$ cat src/rtl/cpu_decode_buf.sv
// mox125 decode stage: decodes fetched instructions, flags illegal opcodes and
// hazards, and queues the results in a DEPTH-entry valid/ready buffer.
module cpu_decode_buf #(
  parameter int PCB_W      = 6,
  parameter int DEPTH      = 2,
  parameter int FWD_STAGES = 2
) (
  input  logic                    clk_i,
  input  logic                    rst_i,
  input  logic                    flush_i,
  input  logic                    in_valid_i,
  output logic                    in_ready_o,
  input  logic [15:0]             opcode_i,
  input  logic [31:0]             operand_i,
  input  logic [31:0]             PC_i,
  output logic                    out_valid_o,
  input  logic                    out_ready_i,
  output logic [PCB_W-1:0]        pcb_o,
  output logic [15:0]             opcode_o,
  output logic [3:0]              riA_o,
  output logic [3:0]              riB_o,
  output logic [31:0]             operand_o,
  output logic [31:0]             pcrel_target_o,
  output logic [31:0]             PC_o,
  output logic                    bad_o,
  output logic [2*FWD_STAGES-1:0] fwd_a_o,
  output logic [2*FWD_STAGES-1:0] fwd_b_o
);

  localparam int AW = $clog2(DEPTH);
  localparam int CW = $clog2(DEPTH + 1);

  // Pipeline control bit positions: register A write, register B write, ALU, load, store.
  localparam int PCB_WA  = 5;
  localparam int PCB_WB  = 4;
  localparam int PCB_ALU = 3;
  localparam int PCB_LD  = 2;
  localparam int PCB_ST  = 1;

  typedef struct packed {
    logic [PCB_W-1:0]        pcb;
    logic [15:0]             opcode;
    logic [3:0]              ria;
    logic [3:0]              rib;
    logic [31:0]             operand;
    logic [31:0]             target;
    logic [31:0]             pc;
    logic                    bad;
    logic [2*FWD_STAGES-1:0] fwd_a;
    logic [2*FWD_STAGES-1:0] fwd_b;
  } entry_t;

  typedef struct packed {
    logic       valid;
    logic       wa;
    logic       wb;
    logic [3:0] ria;
    logic [3:0] rib;
  } hist_t;

  entry_t          slots [DEPTH];
  hist_t           hist  [FWD_STAGES];
  logic [AW-1:0]   wr_ptr, rd_ptr;
  logic [CW-1:0]   count, count_next;
  logic            rdy_q;
  logic            accept, consume;
  entry_t          dec;
  entry_t          head;

  function automatic logic [PCB_W-1:0] microcode(input logic [7:0] op);
    logic [PCB_W-1:0] p;
    p = '0;
    case (op) inside
      8'h01, 8'h02:                           p[PCB_WA] = 1'b1;
      8'h05, 8'h0E, [8'h26:8'h2F], [8'h31:8'h36]: begin
        p[PCB_WA]  = 1'b1;
        p[PCB_ALU] = 1'b1;
      end
      8'h0A, 8'h0C: begin
        p[PCB_WA] = 1'b1;
        p[PCB_LD] = 1'b1;
      end
      8'h0B, 8'h0D:                           p[PCB_ST] = 1'b1;
      8'h06: begin
        p[PCB_WA] = 1'b1;
        p[PCB_ST] = 1'b1;
      end
      8'h07: begin
        p[PCB_WA] = 1'b1;
        p[PCB_WB] = 1'b1;
        p[PCB_LD] = 1'b1;
      end
      default:                                p = '0;
    endcase
    return p;
  endfunction

  assign in_ready_o  = rdy_q;
  assign out_valid_o = (count != '0);
  assign accept      = in_valid_i & rdy_q;
  assign consume     = out_valid_o & out_ready_i;

  always_comb begin
    // NOTE: every field gets a default first so no path through this block infers a latch.
    dec        = '0;
    dec.opcode = opcode_i;
    dec.pc     = PC_i;
    dec.bad    = (opcode_i[15:8] == 8'h00) ||
                 (opcode_i[15:8] inside {[8'h14:8'h18], [8'h3A:8'h3F]}) ||
                 (opcode_i[15:12] == 4'hE && opcode_i[11]) ||
                 (opcode_i[15:12] == 4'hF);
    if (!opcode_i[15]) begin
      dec.ria     = opcode_i[7:4];
      dec.rib     = opcode_i[3:0];
      dec.pcb     = microcode(opcode_i[15:8]);
      dec.operand = operand_i;
    end else if (!opcode_i[14]) begin
      dec.ria     = opcode_i[11:8];
      dec.rib     = opcode_i[3:0];
      dec.operand = {24'h0, opcode_i[7:0]};
      if (!opcode_i[13]) begin
        dec.pcb[PCB_WA]  = 1'b1;
        dec.pcb[PCB_ALU] = 1'b1;
      end
    end else begin
      dec.ria = opcode_i[11:8];
      dec.rib = opcode_i[3:0];
      // Every legal form-3 opcode is a conditional branch.
      if (!dec.bad)
        dec.target = PC_i + 32'd2 + {{21{opcode_i[9]}}, opcode_i[9:0], 1'b0};
    end
    if (dec.bad)
      dec.pcb = '0;
    for (int k = 0; k < FWD_STAGES; k++) begin
      dec.fwd_a[2*k]   = hist[k].valid & hist[k].wa & (hist[k].ria == dec.ria);
      dec.fwd_a[2*k+1] = hist[k].valid & hist[k].wb & (hist[k].rib == dec.ria);
      dec.fwd_b[2*k]   = hist[k].valid & hist[k].wa & (hist[k].ria == dec.rib);
      dec.fwd_b[2*k+1] = hist[k].valid & hist[k].wb & (hist[k].rib == dec.rib);
    end
  end

  always_comb begin
    count_next = count;
    if (accept && !consume)
      count_next = count + CW'(1);
    else if (!accept && consume)
      count_next = count - CW'(1);
  end

  always_ff @(posedge clk_i) begin
    if (!rst_i) begin
      count  <= '0;
      wr_ptr <= '0;
      rd_ptr <= '0;
      rdy_q  <= 1'b0;
      for (int k = 0; k < FWD_STAGES; k++)
        hist[k] <= '0;
      // NOTE: the queue slots are reset too, because the head fields are visible while empty.
      for (int i = 0; i < DEPTH; i++)
        slots[i] <= '0;
    end else if (flush_i) begin
      count  <= '0;
      wr_ptr <= '0;
      rd_ptr <= '0;
      rdy_q  <= 1'b1;
      for (int k = 0; k < FWD_STAGES; k++)
        hist[k] <= '0;
    end else begin
      if (accept) begin
        slots[wr_ptr] <= dec;
        wr_ptr        <= wr_ptr + AW'(1);
        for (int k = FWD_STAGES - 1; k > 0; k--)
          hist[k] <= hist[k-1];
        hist[0] <= '{valid: 1'b1, wa: dec.pcb[PCB_WA], wb: dec.pcb[PCB_WB],
                     ria: dec.ria, rib: dec.rib};
      end
      if (consume)
        rd_ptr <= rd_ptr + AW'(1);
      count <= count_next;
      rdy_q <= (count_next != CW'(DEPTH));
    end
  end

  assign head           = slots[rd_ptr];
  assign pcb_o          = head.pcb;
  assign opcode_o       = head.opcode;
  assign riA_o          = head.ria;
  assign riB_o          = head.rib;
  assign operand_o      = head.operand;
  assign pcrel_target_o = head.target;
  assign PC_o           = head.pc;
  assign bad_o          = head.bad;
  assign fwd_a_o        = head.fwd_a;
  assign fwd_b_o        = head.fwd_b;

endmodule

$ cat config.mk
export PLATFORM = ihp-sg13g2
export DESIGN_NAME = cpu_decode_buf
export DESIGN_NICKNAME = d
export VERILOG_FILES = /design/src/rtl/cpu_decode_buf.sv
export SDC_FILE = /design/constraint.sdc
export NUM_CORES = 1
export LEC_CHECK = 0
export BUFFER_PORTS_ARGS = -buffer_cell sg13g2_buf_4
export CAP_MARGIN = 20
export CORE_MARGIN = 35
export CORE_UTILIZATION = 59
export CTS_CLUSTER_DIAMETER = 120
export DETAILED_ROUTE_END_ITERATION = 8
export PLACE_DENSITY = 0.94
export SYNTH_ARGS = -nofsm -noshare
export SYNTH_HDL_FRONTEND = slang
export SYNTH_SLANG_ARGS = --single-unit
$ cat constraint.sdc
create_clock -name clk_i -period 2.68 [get_ports clk_i]
set_clock_uncertainty 0.1 [all_clocks]
set_input_delay 0.536 -clock clk_i [delete_from_list [all_inputs] [get_ports clk_i]]
set_output_delay 0.536 -clock clk_i [all_outputs]
set_load 0.01 [all_outputs]
# Yosys cells after proc, flatten, opt, wreduce, memory -nomap -nowiden
# Memory sizes are Yosys's and may differ from the RTL's. A register that Yosys moved wholly into a read port is not among the register bits.
# Cells that the tools add are included.
# word_totals
output_inout_bits,137
ff_bits,5
in_bits,85
ramBits,292
mem_count,2
# classes
bitwise,19
reduce_logical,21
n_eq_ne,21
n_mux,53
magnitude_cmp,8
n_addsub,6
# memory_table
name,words,width,read_ports,rd_clocked_by_memory_dff,wr,line,text
slots,2,135,1,1,2,61,entry_t slots [DEPTH];
hist,2,11,2,0,2,62,hist_t hist [FWD_STAGES];
# ops
operator,count
$mux W135,1
$reduce_or A135 Y1,1
$mux W32,3
$mux W11,4
$eq A8 B4 Y1 const B,5
$mux W40,1
$mux W1,39
$add A32 B2 Y32 const B,1
$add A32 B32 Y32,1
$eq A4 B4 Y1,8
$eq A8 B3 Y1 const B,3
$ge A8 B6 Y1 const B,3
$le A8 B6 Y1 const B,3
$and A1 B1 Y1,14
$eq A4 B4 Y1 const B,2
$eq A8 B1 Y1 const B,1
$eq A8 B2 Y1 const B,1
$ge A8 B5 Y1 const B,1
$le A8 B5 Y1 const B,1
$logic_not A8 Y1,1
$mux W8,1
$reduce_or A2 Y1,4
$logic_and A1 B1 Y1,7
$mux W6,1
12 further kinds,21

# Logic depth before layout (Yosys ltp)
# depth
ltp_word,10
depth_mapped,13
ltp_nobuf,9

# Worst setup path after synthesis
# No wires, ideal clock.
# synth_path
kind,input to register
from,input port opcode_i[7]
to,memory slots[0][70] in the netlist's numbering
setup_ns,0.122
path_buffers,1
stages,10
t_arrival_ns,2.028
setup_slack_ns,0.430
t_required_ns,2.458
path_cell_list,buf_2 > xor2_1 > mux2_1 > mux2_1 > a221oi_1 > nor3_2 > nor4_2 > mux2_1 > or4_1 > nand3_1
# synth_rtl
element,line,text
from (decl),13,"input logic [15:0] opcode_i,"
to (decl),61,

==> flow_summary.toml <==
[run_status]
status = "complete, no violations"

[clock_tree]
clockRootBuffer = "buf_8"
ctsHoldBuffers = 0
cts_tree = "built"
cts_setup_buffers = 0
cts_inserted_buffers = 45
insertion_delay_ps = 310
cts.sinks = 288
htree_levels = 3
clockBufferDepth = 3
clk_pin_slew_ps = 30
cts_resized = 0

[yosys]
synth.distinct_cells = 37
seq_area_frac_synth_pct = 48.42
synth_top_area_share_pct = 48.42
synth.area.top_cells = "dfrbpq_1, mux2_1, o21ai_1"
synth_area_mm2 = 0.02914
ys_ff_latch = 288
yosysWarnings = 1
syn_avg_cell_area_um2 = 16.29
yosys.area.top_type = "dfrbpq_1"
synth_cells = 1789

[power_and_ir_drop]
power_density_mw_per_mm2 = 286.1
pwr-share-clk_pct = 35.9
p_sw_share_pct = 17.38
power_mw = 10.38
p_sw_mw = 1.804
combPwrFrac_pct = 7.1
vdd_drop_max_v = 0.004099
pwr-share-seq_pct = 57.0
p_int_mw = 8.573
p_leak_nw = 1075

[finish]
final_cell_area_mm2 = 0.03628
drive_above_1_share_pct = 12.45
num_antenna_cells = 0
nNetsFinal = 2428
final_util_pct = 74.61
areaGrowthSynthToFinish_pct = 24.48
fill_cells = 1853

[floorplanning]
rows = 58
floorplan.die.width_um = 292.2
nWellTaps = 0
die-area_mm2 = 0.08540
initial_core_util_pct = 59.94
die_h_um = 292.2
core-area_mm2 = 0.04862
io_pins = 222

[placed_design]
dp_hpwl_um = 58940
io_buffers = 220
dpl-instance-area_mm2 = 0.03425
gp_congestion = 0.5690

[grt]
grt_max_degree = 9
track_usage_pct = 11.58
grtUsagemetal4_pct = 0.9819
antenna_found_initial = 0
metal2_usage_pct = 29.57
grt_busiest_layer = "Metal2"
grt_pass1_wl_um = 115000
grt_overflow = 0
grt_pass1_vias = 14910
gr-usage-metal3_pct = 17.02

[routing]
dr.pass1.iters = 5
post_drt_wl_per_cell_um = 33.25
viasPerCell = 6.595
postRouteAntennaNets = 0
drt_wl_total_um = 77980
drt_drc_violations_left = 0
dr_total_vias = 15470
dr.first_iter.drc_count = 1253

[sta]
drv_fanout = 0
slew_violations = 0
period_needed_ps = 2434
rsz0062_at_grt = "no"
slew_headroom_pct = 79.04
max_freq_mhz = 410.9
finalCritPeriodShare_pct = 90.81
setup_viol = 0
worstMarginPinSlew_ps = 525.7
final_hold_viol_count = 0

[worst_setup_path]
critPathRequiredTime_ps = 2770
endpoint_kind = "flop"
critPathKind = "primary input to flop"
cp.arrival_ps = 2530
cp-start-kind = "primary input"
critPathMaxFanout = 8

[worst_hold_path]
min_path_type = "flop to flop"

[flow_run]
cap_violations = 0
[per-stage QoR]
stage               cells  TNS (ps)  setup WS (ps)  hold WS [ps]
global placement     2295         0          10.41         172.7
global route         2345         0          115.6         191.8
detailed placement   2296    -55.05         -36.38         177.5
CTS                  2345         0          294.7         187.4
floorplan            2076         0          429.8         162.3
finish               2345         0          246.2         183.6
[placed cells by master (no fill, tap or decap), drive strengths merged, types with 5 or more instances in the layout]
cell type and n:
nor2 58, a21oi 34, nand3b 7, a22oi 24, a221oi 8, nand2 156, nor2b 10, buf 481
a21o 17, or2 12, tiehi 288, and3 5, nand2b 13, and2 18, nor4 18, mux2 148
or4 13, nand4 20, dfrbpq 288, o21ai 280, xor2 22, nand3 264, inv 61, xnor2 53
nor3 38
[synthesized netlist by cell type (all sizes together)]
| cell type | count |
|---|---|
| a21o | 17 |
| a21oi | 34 |
| a221oi | 8 |
| a22oi | 24 |
| and2 | 18 |
| and3 | 5 |
| and4 | 4 |
| buf | 212 |
| dfrbpq | 288 |
| inv | 61 |
| mux2 | 148 |
| nand2 | 156 |
| nand2b | 13 |
| nand3 | 264 |
| nand3b | 7 |
| nand4 | 20 |
| nor2 | 58 |
| nor2b | 10 |
| nor3 | 38 |
| nor4 | 18 |
| o21ai | 280 |
| or2 | 12 |
| or3 | 4 |
| or4 | 13 |
| tiehi | 1 |
| tielo | 1 |
| xnor2 | 53 |
| xor2 | 22 |
[layout make-up]
cell class              instances  area [µm²]  share of cell area, %
repair buffers                432        4788                  13.20
clock buffers                  49        2027                  5.587
multi-input cells            1226       12920                  35.61
tie cells                     289        2097                  5.782
inverters                      61       335.7                 0.9253
flip-flops and latches        288       14110                  38.89
[power groups by stage]
| stage | clock network, mW | registers, mW | logic [mW] |
|---|---|---|---|
| after floorplan | 0 | 5.95 | 0.454 |
| after CTS | 3.70 | 5.92 | 0.711 |
| final | 3.72 | 5.92 | 0.739 |
| after detailed placement | 0 | 5.96 | 0.698 |
| after global routing | 3.84 | 5.92 | 0.798 |
| after global placement | 0 | 5.96 | 0.674 |
[state kept, by name (all words and copies together) (netlist names), named ones only]
signal      count
rd_ptr          1
wr_ptr          1
slots         260
hist           22
in_ready_o      1
count           2
[worst max-delay path, cell delays in order]
cell	delay, ps
buf_4	120
nor2_2	80
a221oi_1	290
o21ai_1	180
a221oi_1	310
nor3_2	130
nor4_2	350
mux2_1	270
mux2_1	150
a21o_1	110
[cell families (layout without fill, tap and decap cells)]
group / Yosys count / in the layout / share of synthesized area [%]
AND/OR/NAND/NOR: 640 / 640 / 19.57
AO/OA/AOI/OAI: 363 / 363 / 11.81
flip-flops: 288 / 288 / 48.42
buffers and inverters: 273 / 542 / 7.204
multiplexers: 148 / 148 / 9.215
XOR/XNOR: 75 / 75 / 3.736
other: 2 / 289 / 0.04981
[path summary, 6_finish.rpt]
| kind | start | endpoint | slack, ps | cells after the start |
|---|---|---|---|---|
| worst min register to register | slots[0][92] | slots[0][92] | 180 | 2 |
| worst max register to register | in_ready_o | slots[0][46] | 830 | 8 |
| worst max-delay path | opcode_i[0] | slots[0][72] | 250 | 10 |
| worst min-delay path | slots[0][92] | slots[0][92] | 180 | 2 |
[layer usage]
| layer | part of all wire, % | vias up | wire length [µm] |
|---|---|---|---|
| Metal2 | 50 | 7262 | 39070 |
| Metal1 | - | 7245 | - |
| Metal4 | 8.4 | 22 | 6547 |
| Metal5 | 0.35 | - | 274 |
| Metal3 | 41 | 937 | 32080 |
No activity file was read; power rests on OpenSTA's default activity.
